### config.mk
export PLATFORM = ihp-sg13g2
export DESIGN_NAME = mod_counter
export DESIGN_NICKNAME = d
export VERILOG_FILES = /design/src/rtl/mod_counter_pkg.sv /design/src/rtl/mod_counter_prescaler.sv /design/src/rtl/mod_counter.sv
export SDC_FILE = /design/constraint.sdc
export NUM_CORES = 1
export LEC_CHECK = 0
export BUFFER_PORTS_ARGS = -buffer_cell sg13g2_buf_4
export CORE_MARGIN = 35
export CORE_UTILIZATION = 54
export CTS_CLUSTER_SIZE = 5
export DETAILED_ROUTE_END_ITERATION = 6
export HOLD_SLACK_MARGIN = 0.05
export PLACE_DENSITY = 0.89
export SKIP_CTS_REPAIR_TIMING = 1
export SYNTH_ARGS = -nofsm -noshare
export SYNTH_HDL_FRONTEND = slang
export SYNTH_SLANG_ARGS = --single-unit
### constraint.sdc
create_clock -name CLK -period 1.5 [get_ports CLK]
set_input_delay 0.375 -clock CLK [delete_from_list [all_inputs] [get_ports CLK]]
set_output_delay 0.375 -clock CLK [all_outputs]
set_load 0.1 [all_outputs]
### src/rtl/mod_counter_pkg.sv
// Shared types and the next-count arithmetic for mod_counter.
// All arithmetic is done at 64 bits so one function serves every legal WIDTH.
package mod_counter_pkg;

    typedef enum logic {
        MODE_WRAP,
        MODE_SATURATE
    } mode_e;

    typedef struct packed {
        logic [63:0] value;
        logic        boundary;
    } count_next_t;

    localparam int DEFAULT_WIDTH = 16;
    localparam int DEFAULT_STEP  = 1;

    // Sums use a 65-bit scratch width so cur+step never loses its carry.
    function automatic count_next_t next_count(
        input logic [63:0] cur,
        input logic [63:0] step,
        input logic [63:0] max,
        input logic        up,
        input mode_e       mode
    );
        logic [64:0] c;
        logic [64:0] s;
        logic [64:0] m;
        count_next_t r;
        c          = {1'b0, cur};
        s          = {1'b0, step};
        m          = {1'b0, max};
        r.value    = cur;
        r.boundary = 1'b0;
        if (up) begin
            if (c + s <= m) begin
                r.value = 64'(c + s);
            end else begin
                r.boundary = 1'b1;
                r.value    = (mode == MODE_WRAP) ? 64'(c + s - m - 65'd1) : max;
            end
        end else begin
            if (c >= s) begin
                r.value = 64'(c - s);
            end else begin
                r.boundary = 1'b1;
                r.value    = (mode == MODE_WRAP) ? 64'(c + m + 65'd1 - s) : 64'd0;
            end
        end
        return r;
    endfunction

endpackage

### src/rtl/mod_counter_prescaler.sv
// Divides enabled cycles by PRESCALE; tick marks the enabled cycle that ends a period.
// Only instantiated when MOD_COUNTER_PRESCALE_EN is defined.
module mod_counter_prescaler #(
    parameter int PRESCALE = 1
) (
    input  logic clk,
    input  logic rst,
    input  logic en,
    input  logic clr,
    input  logic ld,
    output logic tick
);

    localparam logic [15:0] LAST = 16'(PRESCALE - 1);

    logic [15:0] div_p0;

    assign tick = en && (div_p0 == LAST);

    always_ff @(posedge clk or posedge rst) begin
        if (rst) begin
            div_p0 <= '0;
        end else if (clr || ld) begin
            div_p0 <= '0;
        end else if (en) begin
            div_p0 <= (div_p0 == LAST) ? '0 : div_p0 + 16'd1;
        end
    end

endmodule

### src/rtl/mod_counter.sv
// Parametrised up/down event counter with wrap or saturate, clear, load and TC/OVF flags.
// Define MOD_COUNTER_PRESCALE_EN to count only every PRESCALE-th enabled cycle.
module mod_counter
    import mod_counter_pkg::*;
#(
    parameter int          WIDTH    = DEFAULT_WIDTH,
    parameter logic [63:0] INIT     = 64'd0,
    parameter logic [63:0] STEP     = 64'(DEFAULT_STEP),
    parameter logic [63:0] MAX      = (64'd1 << WIDTH) - 64'd1,
    parameter bit          SATURATE = 1'b0,
    parameter int          PRESCALE = 1
) (
    input  logic             CLK,
    input  logic             ASYNCRESET,
    input  logic             EN,
    input  logic             UP,
    input  logic             CLR,
    input  logic             LD,
    input  logic [WIDTH-1:0] LD_VAL,
    output logic [WIDTH-1:0] O,
    output logic             TC,
    output logic             OVF
);

    localparam mode_e            MODE   = SATURATE ? MODE_SATURATE : MODE_WRAP;
    localparam logic [WIDTH-1:0] MAX_W  = MAX[WIDTH-1:0];
    localparam logic [WIDTH-1:0] INIT_W = INIT[WIDTH-1:0];

    generate
        if (WIDTH < 2 || WIDTH > 64) begin : g_bad_width
            $error("mod_counter: WIDTH must be 2..64");
        end
        if (MAX > ((64'd1 << WIDTH) - 64'd1) || INIT > MAX) begin : g_bad_range
            $error("mod_counter: MAX must fit WIDTH and INIT must not exceed MAX");
        end
        if (STEP < 64'd1 || STEP > MAX) begin : g_bad_step
            $error("mod_counter: STEP must be 1..MAX");
        end
        if (PRESCALE < 1 || PRESCALE > 65535) begin : g_bad_prescale
            $error("mod_counter: PRESCALE must be 1..65535");
        end
    endgenerate

    logic             count_evt;
    logic [WIDTH-1:0] ld_val_clamped;
    count_next_t      nxt;
    logic             unused_hi;
    logic [WIDTH-1:0] count_p1;
    logic             tc_p1;
    logic             ovf_p1;

`ifdef MOD_COUNTER_PRESCALE_EN
    mod_counter_prescaler #(
        .PRESCALE (PRESCALE)
    ) u_prescaler (
        .clk  (CLK),
        .rst  (ASYNCRESET),
        .en   (EN),
        .clr  (CLR),
        .ld   (LD),
        .tick (count_evt)
    );
`else
    assign count_evt = EN;
`endif

    assign ld_val_clamped = (LD_VAL > MAX_W) ? MAX_W : LD_VAL;

    always_comb begin
        nxt = next_count(64'(count_p1), STEP, MAX, UP, MODE);
    end

    // Result never exceeds MAX, so bits at and above WIDTH are always zero.
    assign unused_hi = ^(nxt.value >> WIDTH);

    // Stage p1: registered count and flags
    always_ff @(posedge CLK or posedge ASYNCRESET) begin
        if (ASYNCRESET) begin
            count_p1 <= INIT_W;
            tc_p1    <= 1'b0;
            ovf_p1   <= 1'b0;
        end else if (CLR) begin
            count_p1 <= INIT_W;
            tc_p1    <= 1'b0;
            ovf_p1   <= 1'b0;
        end else if (LD) begin
            count_p1 <= ld_val_clamped;
            tc_p1    <= 1'b0;
        end else if (count_evt) begin
            count_p1 <= nxt.value[WIDTH-1:0];
            tc_p1    <= nxt.boundary;
            if (nxt.boundary) begin
                ovf_p1 <= 1'b1;
            end
        end else begin
            tc_p1 <= 1'b0;
        end
    end

    assign O   = count_p1;
    assign TC  = tc_p1;
    assign OVF = ovf_p1;

endmodule

### ihp-sg13g2_excerpts/config.mk
# From ihp-sg13g2/config.mk (excerpt)
# The design's config.mk overrides what is set with ?=.
export DONT_USE_CELLS += \
sg13g2_lgcp_1 \
sg13g2_sighold \
sg13g2_slgcp_1 \
sg13g2_dfrbp_2
export CORE_MARGIN ?= 17.5
export PLACE_DENSITY ?= 0.65
export MIN_ROUTING_LAYER    ?= Metal2
export MAX_ROUTING_LAYER    ?= Metal5
### ihp-sg13g2_excerpts/tech.lef
# From ihp-sg13g2/lef/sg13g2_tech.lef (excerpt)
LAYER Metal1
  TYPE ROUTING ;
  DIRECTION HORIZONTAL ;
  PITCH 0.42 ;
  WIDTH 0.16 ;
END Metal1
LAYER Metal2
  TYPE ROUTING ;
  DIRECTION VERTICAL ;
  PITCH 0.48 ;
  WIDTH 0.20 ;
END Metal2
LAYER Metal3
  TYPE ROUTING ;
  DIRECTION HORIZONTAL ;
  PITCH 0.42 ;
  WIDTH 0.20 ;
END Metal3
LAYER Metal4
  TYPE ROUTING ;
  DIRECTION VERTICAL ;
  PITCH 0.48 ;
  WIDTH 0.20 ;
END Metal4
LAYER Metal5
  TYPE ROUTING ;
  DIRECTION HORIZONTAL ;
  PITCH 0.42 ;
  WIDTH 0.20 ;
END Metal5
# From ihp-sg13g2/lef/sg13g2_stdcell.lef (excerpt)
SITE CoreSite
  CLASS CORE ;
  SIZE 0.48 BY 3.78 ;
END CoreSite
### ihp-sg13g2_excerpts/setRC.tcl
# From ihp-sg13g2/setRC.tcl (excerpt)
# kohm/um and pF/um, for estimates until the routed wires are extracted.
set_layer_rc -layer Metal2 -resistance 2.53519E-03 -capacitance 1.69121E-04
set_layer_rc -layer Metal3 -resistance 1.54329E-03 -capacitance 1.82832E-04
set_layer_rc -layer Metal4 -resistance 6.31424E-04 -capacitance 1.66454E-04
set_layer_rc -layer Metal5 -resistance 6.84051E-04 -capacitance 8.57431E-05
set_wire_rc -signal -resistance 2.07259E-03 -capacitance 1.73072E-04
set_wire_rc -clock -resistance 2.48603E-03 -capacitance 1.44812E-04
### ihp-sg13g2_excerpts/cells.lib
/* Excerpt of the cell library that the flow read, with its values unchanged. Cells: for some kinds
   of gate, the type with the most instances after synthesis of the first run. Some cells of the
   worst setup path after synthesis of the first run are included. Some of that path's arcs have
   their delay table, in full. Other cells, attributes and tables are omitted. */
/* ihp-sg13g2/lib/sg13g2_stdcell_typ_1p20V_25C.lib */
library (sg13g2_stdcell_typ_1p20V_25C) {
  delay_model : table_lookup;
  capacitive_load_unit (1,pf);
  leakage_power_unit : "1pW";
  time_unit : "1ns";
  voltage_unit : "1V";
  nom_temperature : 25;
  nom_voltage : 1.2;
  operating_conditions (sg13g2_stdcell_typ_1p20V_25C) {
    process : 1;
    temperature : 25;
    voltage : 1.2;
  }
  lu_table_template (TIMING_DELAY_7x7ds1) {
    variable_1 : input_net_transition;
    variable_2 : total_output_net_capacitance;
  }
  cell (sg13g2_a21oi_1) {
    area : 9.072;
    cell_leakage_power : 114.477;
    pin (Y) {
      direction : "output";
      function : "!((A1*A2)+B1)";
      max_capacitance : 0.3;
    }
    pin (A1) {
      direction : "input";
      capacitance : 0.00301392;
      rise_capacitance : 0.00298592;
      fall_capacitance : 0.00304192;
    }
    pin (A2) {
      direction : "input";
      capacitance : 0.00304949;
      rise_capacitance : 0.00309582;
      fall_capacitance : 0.00300316;
    }
    pin (B1) {
      direction : "input";
      capacitance : 0.00287829;
      rise_capacitance : 0.0029488;
      fall_capacitance : 0.00280779;
    }
  }
  cell (sg13g2_dfrbpq_1) {
    area : 48.9888;
    cell_leakage_power : 510.516;
    pin (Q) {
      direction : "output";
      function : "IQ";
      max_capacitance : 0.3;
      timing () {
        related_pin : "CLK";
        timing_sense : non_unate;
        timing_type : rising_edge;
        cell_rise (TIMING_DELAY_7x7ds1) {
          index_1 ("0.0186, 0.0966, 0.174, 0.3294, 0.6408, 1.263, 2.5074");
          index_2 ("0.001, 0.0234, 0.039, 0.0648, 0.108, 0.18, 0.3");
          values ( \
            "0.156312, 0.221556, 0.264872, 0.336742, 0.456284, 0.655461, 0.98727", \
            "0.193883, 0.259702, 0.303134, 0.374646, 0.494267, 0.693571, 1.02603", \
            "0.219552, 0.28525, 0.328671, 0.400172, 0.519756, 0.718981, 1.05283", \
            "0.258003, 0.323679, 0.367198, 0.438686, 0.558207, 0.75734, 1.0894", \
            "0.313349, 0.378983, 0.422406, 0.494019, 0.613563, 0.812697, 1.14462", \
            "0.389671, 0.455303, 0.498808, 0.570266, 0.689911, 0.889149, 1.22102", \
            "0.492522, 0.55849, 0.601935, 0.673454, 0.793027, 0.992345, 1.32417" \
          );
        }
      }
    }
    pin (CLK) {
      direction : "input";
      capacitance : 0.00276968;
      rise_capacitance : 0.00296935;
      fall_capacitance : 0.00253673;
    }
    pin (D) {
      direction : "input";
      capacitance : 0.00141962;
      rise_capacitance : 0.00140953;
      fall_capacitance : 0.00142972;
    }
    pin (RESET_B) {
      direction : "input";
      capacitance : 0.00508666;
      rise_capacitance : 0.00509659;
      fall_capacitance : 0.00507838;
    }
    ff (IQ,IQN) {
      clear : "RESET_B'";
      clocked_on : "CLK";
      next_state : "D";
    }
  }
  cell (sg13g2_mux2_1) {
    area : 18.144;
    pin (X) {
      direction : "output";
      function : "(!S*A0)+(S*A1)";
      max_capacitance : 0.3;
      timing () {
        related_pin : "A1";
        timing_sense : positive_unate;
        timing_type : combinational;
        cell_rise (TIMING_DELAY_7x7ds1) {
          index_1 ("0.0186, 0.0966, 0.174, 0.3294, 0.6408, 1.263, 2.5074");
          index_2 ("0.001, 0.0234, 0.039, 0.0648, 0.108, 0.18, 0.3");
          values ( \
            "0.0739772, 0.147182, 0.190821, 0.262339, 0.381917, 0.58114, 0.91278", \
            "0.10688, 0.181721, 0.225516, 0.297168, 0.416751, 0.61599, 0.948034", \
            "0.128941, 0.206308, 0.25024, 0.32202, 0.441679, 0.640791, 0.972701", \
            "0.160148, 0.242939, 0.28699, 0.358847, 0.478802, 0.678058, 1.00997", \
            "0.203497, 0.297555, 0.341776, 0.413615, 0.533619, 0.732956, 1.0646", \
            "0.258935, 0.371554, 0.417337, 0.490087, 0.608886, 0.808814, 1.13903", \
            "0.327581, 0.465905, 0.518083, 0.59248, 0.712915, 0.912528, 1.24421" \
          );
        }
      }
    }
    pin (A0) {
      direction : "input";
      capacitance : 0.00278055;
      rise_capacitance : 0.00282301;
      fall_capacitance : 0.00273808;
    }
    pin (A1) {
      direction : "input";
      capacitance : 0.00288461;
      rise_capacitance : 0.0029269;
      fall_capacitance : 0.00284232;
    }
    pin (S) {
      direction : "input";
      capacitance : 0.00505031;
      rise_capacitance : 0.00509659;
      fall_capacitance : 0.00500403;
    }
  }
  cell (sg13g2_nand2_1) {
    area : 7.2576;
    cell_leakage_power : 81.2456;
    pin (Y) {
      direction : "output";
      function : "!(A*B)";
      max_capacitance : 0.3;
    }
    pin (A) {
      direction : "input";
      capacitance : 0.00288593;
      rise_capacitance : 0.00292764;
      fall_capacitance : 0.00284422;
    }
    pin (B) {
      direction : "input";
      capacitance : 0.00297812;
      rise_capacitance : 0.00309603;
      fall_capacitance : 0.0028602;
    }
  }
  cell (sg13g2_nand2b_1) {
    area : 9.072;
    pin (Y) {
      direction : "output";
      function : "!(!A_N*B)";
      max_capacitance : 0.3;
      timing () {
        related_pin : "A_N";
        timing_sense : positive_unate;
        timing_type : combinational;
        cell_fall (TIMING_DELAY_7x7ds1) {
          index_1 ("0.0186, 0.0966, 0.174, 0.3294, 0.6408, 1.263, 2.5074");
          index_2 ("0.001, 0.0234, 0.039, 0.0648, 0.108, 0.18, 0.3");
          values ( \
            "0.0626503, 0.158686, 0.222765, 0.32854, 0.505194, 0.799829, 1.29049", \
            "0.0948581, 0.191487, 0.25572, 0.361616, 0.538731, 0.83314, 1.32399", \
            "0.11484, 0.211766, 0.276001, 0.381948, 0.558875, 0.853438, 1.34449", \
            "0.142651, 0.240671, 0.305152, 0.411212, 0.588038, 0.882696, 1.37386", \
            "0.179495, 0.280579, 0.34457, 0.450354, 0.627321, 0.922105, 1.41301", \
            "0.224471, 0.333789, 0.397423, 0.502937, 0.67897, 0.973889, 1.46451", \
            "0.27708, 0.403655, 0.467955, 0.573956, 0.750569, 1.04411, 1.53455" \
          );
        }
      }
    }
    pin (A_N) {
      direction : "input";
      capacitance : 0.00224218;
      rise_capacitance : 0.0022721;
      fall_capacitance : 0.00221226;
    }
    pin (B) {
      direction : "input";
      capacitance : 0.00302537;
      rise_capacitance : 0.00314371;
      fall_capacitance : 0.00290704;
    }
  }
  cell (sg13g2_nor2_1) {
    area : 7.2576;
    cell_leakage_power : 82.9235;
    pin (Y) {
      direction : "output";
      function : "!(A+B)";
      max_capacitance : 0.3;
    }
    pin (A) {
      direction : "input";
      capacitance : 0.00304068;
      rise_capacitance : 0.00301218;
      fall_capacitance : 0.00306918;
    }
    pin (B) {
      direction : "input";
      capacitance : 0.00291906;
      rise_capacitance : 0.00299277;
      fall_capacitance : 0.00284534;
    }
  }
  cell (sg13g2_o21ai_1) {
    area : 9.072;
    cell_leakage_power : 126.64;
    pin (Y) {
      direction : "output";
      function : "!((A1+A2)*B1)";
      max_capacitance : 0.3;
    }
    pin (A1) {
      direction : "input";
      capacitance : 0.00337155;
      rise_capacitance : 0.00346418;
      fall_capacitance : 0.00327892;
    }
    pin (A2) {
      direction : "input";
      capacitance : 0.0033406;
      rise_capacitance : 0.00352754;
      fall_capacitance : 0.00315366;
    }
    pin (B1) {
      direction : "input";
      capacitance : 0.00320963;
      rise_capacitance : 0.00329962;
      fall_capacitance : 0.00311964;
    }
  }
}
Use of the excerpt's cells after synthesis of the first run
{"lib_cell": "dfrbpq_1", "n": 18, "total_area_um2": 881.8}
{"lib_cell": "nand2_1", "n": 14, "total_area_um2": 101.6}
{"lib_cell": "nor2_1", "n": 14, "total_area_um2": 101.6}
{"lib_cell": "a21oi_1", "n": 12, "total_area_um2": 108.9}
{"lib_cell": "o21ai_1", "n": 12, "total_area_um2": 108.9}
{"lib_cell": "mux2_1", "n": 4, "total_area_um2": 72.6}
{"lib_cell": "nand2b_1", "n": 2, "total_area_um2": 18.1}
{"lib_cell": "other types (24)", "n": 89, "total_area_um2": 990.5}
{"lib_cell": "all cells", "n": 165, "total_area_um2": 2383.9}

Cell delays on the worst setup path before layout of the first run
Ideal clock, no wire load.
{"block": "synth_launch", "path_kind": "register to register", "launch_clock_arrival_ns": 0.0000}
{"lib_cell": "dfrbpq_1", "pins": "CLK to Q", "edges": "rise to rise", "in_slew_ns": 0.0000, "fanout": 2, "output_load_pF": 0.1039, "cell_delay_ns": 0.4358}
{"lib_cell": "buf_4", "pins": "A to X", "edges": "rise to rise", "in_slew_ns": 0.4256, "fanout": 10, "output_load_pF": 0.0311, "cell_delay_ns": 0.2343}
{"lib_cell": "nand3_1", "pins": "C to Y", "edges": "rise to fall", "in_slew_ns": 0.0639, "fanout": 6, "output_load_pF": 0.0180, "cell_delay_ns": 0.1770}
{"lib_cell": "nor3_1", "pins": "B to Y", "edges": "fall to rise", "in_slew_ns": 0.2504, "fanout": 2, "output_load_pF": 0.0064, "cell_delay_ns": 0.1780}
{"lib_cell": "mux2_1", "pins": "A1 to X", "edges": "rise to rise", "in_slew_ns": 0.1484, "fanout": 1, "output_load_pF": 0.0051, "cell_delay_ns": 0.1356}
{"lib_cell": "mux2_1", "pins": "S to X", "edges": "rise to fall", "in_slew_ns": 0.0449, "fanout": 1, "output_load_pF": 0.0022, "cell_delay_ns": 0.1534}
{"lib_cell": "nand2b_1", "pins": "A_N to Y", "edges": "fall to fall", "in_slew_ns": 0.0349, "fanout": 1, "output_load_pF": 0.0014, "cell_delay_ns": 0.0712}
{"block": "synth_capture", "arrival_ns": 1.3854, "required_time_ns": 1.3789, "setup_slack_ns": -0.0065}

==> summary.txt, run 1 <==
Drt
  – Routed WL: 6000 um
  – Pre-Repair DR Iteration Count: 4
  – DR iter-0 viols: 72
  – DRC: 0
  – Vias per cell: 6.39
  – Drt wl/cell: 27.6 um
  – ANT nets after route: 0
  – Via count: 1387

STA
  – RSZ-0062 raised after global routing: no
  – Worst Skew: 0.00659 ns
  – Period Utilization, post-route: 88.5%
  – Final TNS setup: 0 ns
  – Final Hold Fails: 0
  – Slew @ Worst Pin: 0.317 ns
  – Pins over their fanout limit: 0
  – Setup violations, final: 0
  – Minimum clock period: 1.33 ns
  – Slew Viols, Final: 0
  – Rel. slew slack: 87.3%
  – F_max: 0.754 GHz
  – Final Hold Slack: 0.330 ns

Floorplanning
  – Site Rows: 16
  – Die area: 18600 um2
  – Die width: 136 um
  – Well Taps: 0
  – Initial Util: 59.5%
  – Die H: 136 um
  – Core ar.: 4010 um2
  – Ports: 40

Critical path
  – R2R Path Start: O[0]
  – WS Path Type: reg -> reg
  – Req. time, crit path: 1.59 ns
  – Crit start category: flip-flop
  – Worst reg2reg path depth: 7
  – CP endpoint kind: flip-flop
  – Reg2reg end: O[12]
  – Worst Path Max Fanout: 7
  – Crit path DAT: 1.41 ns
  – Flop-to-flop setup slack: 0.17 ns

Power and ir drop
  – Pwr dens: 404 nW/um2
  – Final Total Pwr: 1220 uW
  – Pleak: 0.0821 uW
  – Peak VDD IR: 2.88 mV

Logic synthesis
  – Yosys top cell by area: dfrbpq_1
  – Synth Cell Area: 2380 um2
  – Synth cell count leaders: dfrbpq_1 (18), nand2_1 (14), nor2_1 (14), nand3_1 (13)
  – Synthesized instance count: 165
  – Share of the synthesized area in the top cell type: 37.0%
  – YS warnings: 1
  – Synth Net Count: 187
  – Count leader, synth: dfrbpq_1
  – Seq/Total Area, Yosys: 37.0%
  – Synth Flop Type: dfrbpq_1
  – Ranking of synthesized cells by area: dfrbpq_1 (37%), nand3_1 (4.9%), a21oi_1 (4.6%), o21ai_1 (4.6%), nand2_1 (4.3%)
  – #FFs+latches synth: 18
  – Syn Area/Cell: 14.4 um2
  – Synth unique cells: 31

Worst hold path
  – Hold path startpoint: OVF
  – WHS Endpoint: OVF
  – Hold WC Path Type: reg -> reg
  – Hold Path Depth: 1

Global route
  – All-layer global routing usage: 4.47%
  – Initial antenna violation count: 0
  – Global route overflow: 0
  – Largest net degree at the start of global routing: 9
  – Number of global-route vias before repair: 1344
  – First-pass GRT wire length: 9020 um

Clock network
  – CTS root buf: buf_2
  – Clk buf depth: 2
  – Htree depth: 2
  – Worst skew pair latency: 0.20 ns
  – Sink Count: 18
  – CTS tree: done
  – CTS buffer count: 5
  – CTS clk-pin slew, worst paths: 0.06 ns

Place
  – Port bufs: 39
  – GP Congestion: 0.528
  – DP HPWL: 5010 um
  – Placed Area: 2970 um2

Cells and area
  – Layout Utilization: 75.5%
  – Share of cells above drive strength 1: 22.6%
  – Final Cell Area: 3030 um2
  – Area growth syn-to-layout: 26.9%
  – # diodes: 0
  – FILL cells: 186
  – Nets: 239

Run
  – Max_cap viols: 0

Outcome
  – Run status: complete, no violations
==> state kept, by name (all words and copies together), names as in the netlist <==
signal  count
O          16
OVF         1
TC          1
==> logic make-up (layout without fill, tap and decap cells) <==
logic type	Yosys count	after routing	synth area share, %
simple gates	86	86	35.2
compound gates	32	32	13.0
flops	18	18	37.0
buf+inv	14	66	5.02
xor+xnor	11	11	6.70
mux	4	4	3.04
==> cell type report <==
class | instances | area [um2] | area share [%]
repair buffers | 54 | 675 | 22.3
inverters | 5 | 27.2 | 0.899
flip-flops and latches | 18 | 885 | 29.3
multi-input cells | 133 | 1380 | 45.7
clock buffers | 5 | 45.4 | 1.50
clock inverters | 2 | 10.9 | 0.360
==> through the flow <==
step                cells  worst slack (ns)
floorplan             165            0.0287
global placement      210             0.141
detailed placement    210             0.110
CTS                   217             0.190
global route          217             0.112
finish                217             0.173
==> routing by layer <==
metal	global-route usage (%)	up-vias	wire (um)
Metal2	10.6	627	2910
Metal3	7.58	49	2860
Metal4	0	0	225
Metal1	-	711	-
Metal5	0	-	0
==> critical path, stage by stage, from the launching register on <==
cell      delay (ns)
dfrbpq_2        0.22
buf_1           0.16
nand4_1         0.12
buf_1           0.15
nor3_1          0.22
a22oi_1         0.14
or3_1           0.17
nand3b_1        0.04
==> worst max path at each step <==
stage          slack, ns     to  cells past startpoint  start
5_1_grt             0.11  O[15]                      7   O[0]
6_report            0.17  O[12]                      7   O[0]
2_1_floorplan       0.03  O[11]                      5   O[4]
3_3_place_gp        0.14  O[15]                      7     UP
3_5_place_dp        0.11  O[15]                      7     UP
4_1_cts             0.19   O[7]                      6   O[0]
==> power by group <==
part           internal (uW)  switching, uW
Clock                   70.4            117
Sequential               683           26.0
Combinational            117            208
Total                    870            351
==> cell usage in the layout, fill, tap and decap left out <==
master	n
a21o_1	3
a21oi_1	12
a22oi_1	5
and2_1	7
and3_1	1
and4_1	1
and4_2	1
buf_1	15
buf_2	5
buf_4	39
dfrbpq_1	16
dfrbpq_2	2
inv_1	7
mux2_1	4
nand2_1	14
nand2b_1	2
nand3_1	13
nand3b_1	3
nand4_1	3
nor2_1	14
nor2b_1	2
nor3_1	5
nor4_1	6
nor4_2	1
o21ai_1	12
or2_1	2
or3_1	4
or4_1	6
or4_2	1
xnor2_1	6
xor2_1	5
Note: power is estimated with default switching activity, not from simulation.
==> run 2, diff against run 1 <==
--- a/config.mk
+++ b/config.mk
@@ -11,7 +11,7 @@
 export CTS_CLUSTER_SIZE = 5
 export DETAILED_ROUTE_END_ITERATION = 6
 export HOLD_SLACK_MARGIN = 0.05
-export PLACE_DENSITY = 0.89
+export PLACE_DENSITY = 0.82
 export SKIP_CTS_REPAIR_TIMING = 1
 export SYNTH_ARGS = -nofsm -noshare
 export SYNTH_HDL_FRONTEND = slang
==> run 2 against run 1 <==
Fmax rose by 0.39%. First-iteration DRC count rose by 38%. Core utilization rose by 0.18 points. Combinational power fell by 2%. Total power fell by 0.15%. Wire length fell by 1.7%. Final cell count rose by 0.46%. Largest power group unchanged. Critical endpoint is now O[11]. Sequential power rose by 0.6%. Flip-flop and latch count did not move. Worst hold slack improved by 0.0090 ns. Clock skew rose by 0.0055 ns.
==> summary.txt, run 2 (same netlist as run 1, synthesis figures left out) <==
Global route
  – Initial antenna violation count: 0 (unchanged)
  – All-layer global routing usage: 4.29% (-0.18 points)
  – Global route overflow: 0 (unchanged)
  – Largest net degree at the start of global routing: 9 (unchanged)
  – First-pass GRT wire length: 8800 um (-2.5%)
  – Number of global-route vias before repair: 1349 (+0.37%)

Floorplanning
  – Die H: 136 um (unchanged)
  – Ports: 40 (unchanged)
  – Well Taps: 0 (unchanged)
  – Initial Util: 59.5% (unchanged)
  – Site Rows: 16 (unchanged)
  – Die width: 136 um (unchanged)
  – Die area: 18600 um2 (unchanged)
  – Core ar.: 4010 um2 (unchanged)

Place
  – DP HPWL: 4960 um (-1.0%)
  – Place WS: 0.0752 ns (-0.0351 ns)
  – GP Congestion: 0.528 (about the same)
  – Port bufs: 39 (unchanged)

STA
  – Final Hold Fails: 0 (unchanged)
  – Pins over their fanout limit: 0 (unchanged)
  – F_max: 0.757 GHz (+0.39%)
  – Rel. slew slack: 87.8% (+0.45 points)
  – Period Utilization, post-route: 88.1% (-0.35 points)
  – Slew Viols, Final: 0 (unchanged)
  – Final Hold Slack: 0.339 ns (+0.00903 ns)
  – RSZ-0062 raised after global routing: no
  – Slew @ Worst Pin: 0.306 ns (-0.0114 ns)
  – Worst setup margin: 0.178 ns (+0.00520 ns)
  – Setup violations, final: 0 (unchanged)
  – Minimum clock period: 1.32 ns (-0.00520 ns)
  – Worst Skew: 0.0121 ns (+0.00549 ns)
  – Final TNS setup: 0 ns (unchanged)

Power and ir drop
  – Final Total Pwr: 1220 uW (-0.15%)
  – Pwr dens: 402 nW/um2 (-0.39%)
  – Clock Power Share: 15.4% (about the same)
  – Pleak: 0.0782 uW (-4.7%)
  – Internal power: 878 uW (+0.85%)
  – Sw frac: 28.0% (-0.71 points)
  – Peak VDD IR: 4.26 mV (+48%)
  – Seq pwr share: 58.5% (+0.5 points)
  – Combinational group share of total power: 26.1% (-0.5 points)
  – Sw power: 342 uW (-2.6%)

Cells and area
  – Nets: 239 (unchanged)
  – Area growth syn-to-layout: 27.2%
  – # diodes: 0 (unchanged)
  – Max reg flops: 16 (unchanged)
  – Most frequent cells in the layout: buf_4 (39), dfrbpq_1 (16), buf_1 (16), nor2_1 (14), nand2_1 (14)
  – Most common cell after layout, fill and taps aside: buf_4
  – Share of cells above drive strength 1: 22.5% (-0.10 points)

Drt
  – Metal4 Wirelength: 220 um (-2.2%)
  – Drt wl/cell: 27.0 um (-2.2%)
  – DR iter-0 viols: 99 (+38%)
  – Pre-Repair DR Iteration Count: 4 (unchanged)
  – Wl on Metal2: 2880 um (-1.1%)
  – Via count: 1380 (-0.50%)
  – Metal3 wire length: 2790 um (-2.4%)
  – Routed WL: 5900 um (-1.7%)
  – ANT nets after route: 0 (unchanged)
  – DRC: 0 (unchanged)
  – Vias per cell: 6.33 (-0.96%)

Critical path
  – CP endpoint kind: flip-flop
  – Worst Path Max Fanout: 8 (+1)
  – R2R Path Start: O[1]
  – Crit path DAT: 1.41 ns (about the same)
  – Worst reg2reg path depth: 5 (-2)
  – Reg2reg end: O[11]
  – Crit start category: flip-flop
  – Req. time, crit path: 1.59 ns (about the same)
  – WS Path Type: reg -> reg
  – Flop-to-flop setup slack: 0.18 ns (about the same)

Clock network
  – CTS buffer count: 5 (unchanged)
  – Worst skew pair latency: 0.20 ns (about the same)
  – CTS clk-pin slew, worst paths: 0.06 ns (about the same)
  – CTS root buf: buf_2
  – Sink Count: 18 (unchanged)
  – CTS tree: done
  – Htree depth: 2 (unchanged)
  – Clk buf depth: 2 (unchanged)

Worst hold path
  – Hold path startpoint: LD_VAL[9]
  – Hold WC Path Type: in -> reg
  – Hold Path Depth: 3 (+2)
  – WHS Endpoint: O[9]

Run
  – Max_cap viols: 0 (unchanged)

Outcome
  – Run status: complete, no violations
run 2: how the worst max path moves through the flow:
stage	endpoint	start	slack, ns
6_report	O[11]	O[1]	0.18
5_1_grt	OVF	O[0]	0.08
4_1_cts	O[11]	O[0]	0.19
3_5_place_dp	O[11]	UP	0.08
3_3_place_gp	O[15]	UP	0.13
2_1_floorplan	O[11]	O[4]	0.03
run 2: final cells by class:
type	count	area [um2]
multi-input cells	133	1380
fillers	196	973
flip-flops and latches	18	885
repair buffers	54	675
clock buffers	6	52.6
inverters	5	27.2
clock inverters	2	10.9
run 2: layer usage:
metal / vias up / GRT usage [%] / share of wire [%]
Metal2: 617 / 9.84 / 49
Metal3: 48 / 7.54 / 47
Metal5: - / 0 / 0
Metal1: 713 / - / -
Metal4: 2 / 0 / 3.7
run 2: metrics by stage:
stage / area, um2 / utilization [%] / instances
floorplan: 2390 / - / 165
global placement: 2970 / 74.1 / 210
detailed placement: 2970 / 74.1 / 210
CTS: 3030 / 75.7 / 218
global route: 3030 / 75.7 / 218
finish: 3030 / 75.7 / 218
run 2: worst max-delay path, stage by stage, from the launching register on:
cell and delay, ns:
dfrbpq_1 0.26, or4_1 0.28, nor4_2 0.27, mux2_1 0.17
mux2_1 0.16, nand2b_1 0.08
run 2: power groups by stage:
stage                     Sequential [uW]  Clock (uW)  Combinational, uW
final                                 713         188                318
after global routing                  715         214                338
after detailed placement              724           0                320
after floorplan                       824           0                116
after global placement                723           0                315
after CTS                             713         192                320
==> run 3, diff against run 2 <==
--- a/config.mk
+++ b/config.mk
@@ -8,9 +8,11 @@
 export BUFFER_PORTS_ARGS = -buffer_cell sg13g2_buf_4
 export CORE_MARGIN = 35
 export CORE_UTILIZATION = 54
+export CTS_CLUSTER_DIAMETER = 50
 export CTS_CLUSTER_SIZE = 5
 export DETAILED_ROUTE_END_ITERATION = 6
 export HOLD_SLACK_MARGIN = 0.05
+export MAX_ROUTING_LAYER = Metal4
 export PLACE_DENSITY = 0.82
 export SKIP_CTS_REPAIR_TIMING = 1
 export SYNTH_ARGS = -nofsm -noshare
==> run 3 against run 2 <==
Design area unchanged. Largest cell class unchanged. Wire length about the same. Flip-flop and latch count unchanged. Clock power about the same. Sequential share of layout area unchanged. Critical path depth unchanged. Critical path type unchanged. Largest power group unchanged. Register-to-register slack about the same.
==> summary.txt, run 3 (same netlist as run 1, synthesis figures left out) <==
Outcome
  – Run status: complete, no violations

Floorplanning
  – Die width: 136 um (unchanged)
  – Die H: 136 um (unchanged)
  – Site Rows: 16 (unchanged)
  – Core ar.: 4010 um2 (unchanged)
  – Die area: 18600 um2 (unchanged)
  – Well Taps: 0 (unchanged)
  – Initial Util: 59.5% (unchanged)
  – Ports: 40 (unchanged)

Critical path
  – Flop-to-flop setup slack: 0.18 ns (about the same)
  – WS Path Type: reg -> reg
  – Crit path max-delay family: simple AND/OR/NAND/NOR gates
  – Crit path DAT: 1.41 ns (about the same)
  – Crit-path max cell delay: 0.28 ns (about the same)
  – R2R Path Start: O[1]
  – Crit start category: flip-flop
  – CP Cell Sequence: or4_1, nor4_2, mux2_1, mux2_1, nand2b_1
  – Critical path buffers and inverters: 0 (unchanged)
  – CP most frequent cell: mux2_1
  – Req. time, crit path: 1.59 ns (about the same)
  – Slowest-stage cell, CP: or4_1
  – Crit path from: O[1]
  – Worst Path Max Fanout: 8 (unchanged)
  – CP endpoint kind: flip-flop

Cells and area
  – Layout Utilization: 75.7% (unchanged)
  – # diodes: 0 (unchanged)
  – Max reg flops: 16 (unchanged)
  – Most common cell after layout, fill and taps aside: buf_4
  – Share of cells above drive strength 1: 22.5% (unchanged)
  – Area growth syn-to-layout: 27.2% (unchanged)
  – Nets: 239 (unchanged)
  – Most frequent cells in the layout: buf_4 (39), dfrbpq_1 (16), buf_1 (16), nor2_1 (14), nand2_1 (14)

Clock network
  – Worst skew pair latency: 0.20 ns (about the same)
  – CTS clk-pin slew, worst paths: 0.06 ns (about the same)
  – CTS buffer count: 5 (unchanged)
  – Clk buf depth: 2 (unchanged)
  – Htree depth: 2 (unchanged)
  – CTS tree: done
  – CTS root buf: buf_2
  – Sink Count: 18 (unchanged)

STA
  – F_max: 0.757 GHz (about the same)
  – Setup violations, final: 0 (unchanged)
  – Pins over their fanout limit: 0 (unchanged)
  – Final Hold Fails: 0 (unchanged)
  – Final TNS setup: 0 ns (unchanged)
  – Slew @ Worst Pin: 0.315 ns (+0.00903 ns)
  – Slew Viols, Final: 0 (unchanged)
  – Minimum clock period: 1.32 ns (-0.000933 ns)
  – Rel. slew slack: 87.4% (-0.36 points)
  – Period Utilization, post-route: 88.1% (about the same)
  – Final Hold Slack: 0.339 ns (-0.000634 ns)
  – RSZ-0062 raised after global routing: no
  – Worst Skew: 0.0113 ns (-0.000759 ns)

Drt
  – DRC: 0 (unchanged)
  – DR iter-0 viols: 95 (-4.0%)
  – Vias per cell: 6.36 (+0.51%)
  – Routed WL: 5900 um (about the same)
  – Pre-Repair DR Iteration Count: 4 (unchanged)
  – Drt wl/cell: 27.1 um (about the same)
  – ANT nets after route: 0 (unchanged)
  – Via count: 1387 (+0.51%)

Place
  – GP Congestion: 0.655 (+24%)
  – DP HPWL: 4960 um (unchanged)
  – Port bufs: 39 (unchanged)

Global route
  – Largest net degree at the start of global routing: 9 (unchanged)
  – Number of global-route vias before repair: 1353 (+0.30%)
  – First-pass GRT wire length: 8830 um (+0.41%)
  – Initial antenna violation count: 0 (unchanged)
  – Global route overflow: 0 (unchanged)
  – All-layer global routing usage: 5.95% (+1.7 points)

Run
  – Max_cap viols: 0 (unchanged)

Power and ir drop
  – Pleak: 0.0782 uW (unchanged)
  – Peak VDD IR: 4.21 mV (-1.1%)
  – Pwr dens: 402 nW/um2 (about the same)

Worst hold path
  – Hold path startpoint: OVF
  – Hold WC Path Type: reg -> reg
## run 3: cell counts in the layout (fill, tap and decap cells not counted)
Identical to the previous run, type by type.
## run 3: worst paths after layout
| check | end | cells past startpoint |
|---|---|---|
| min in group asynchronous | O[3] | 2 |
| hold reg to reg | OVF | 1 |
| hold / removal | OVF | 1 |
| setup / recovery | O[11] | 5 |
| setup reg to reg | O[11] | 5 |
| max in group asynchronous | OVF | 3 |
## run 3: area by class of cell
type                    count  area (um2)
flip-flops and latches     18         885
repair buffers             54         675
clock inverters             2        10.9
inverters                   5        27.2
fillers                   196         973
clock buffers               6        52.6
multi-input cells         133        1380
## run 3: metrics by stage
step	setup slack [ns]	cell area (um2)	total power, uW	std cells
2_1_floorplan	0.0287	2390	940	165
3_3_place_gp	0.133	2970	1040	210
3_5_place_dp	0.0752	2970	1040	210
4_1_cts	0.189	3030	1230	218
5_1_grt	0.0782	3030	1270	218
6_report	0.179	3030	1220	218
## run 3: layer usage
metal / vias up / routed length [um] / GRT usage (%)
Metal4: 0 / 173 / 0
Metal2: 635 / 2890 / 9.89
Metal5: - / 0 / -
Metal1: 713 / - / -
Metal3: 39 / 2840 / 7.54
## run 3: report_power, final
part           total, uW  switching, uW  internal (uW)
Sequential           714           30.3            683
Combinational        319            202            117
Clock                187            109           77.7
Total               1220            342            878
## run 3: worst register-to-register path, delay by kind of cell (launching register included)
kind          cells  stage delay (ns)
flops             1             0.26
mux               2             0.33
simple gates      3             0.63
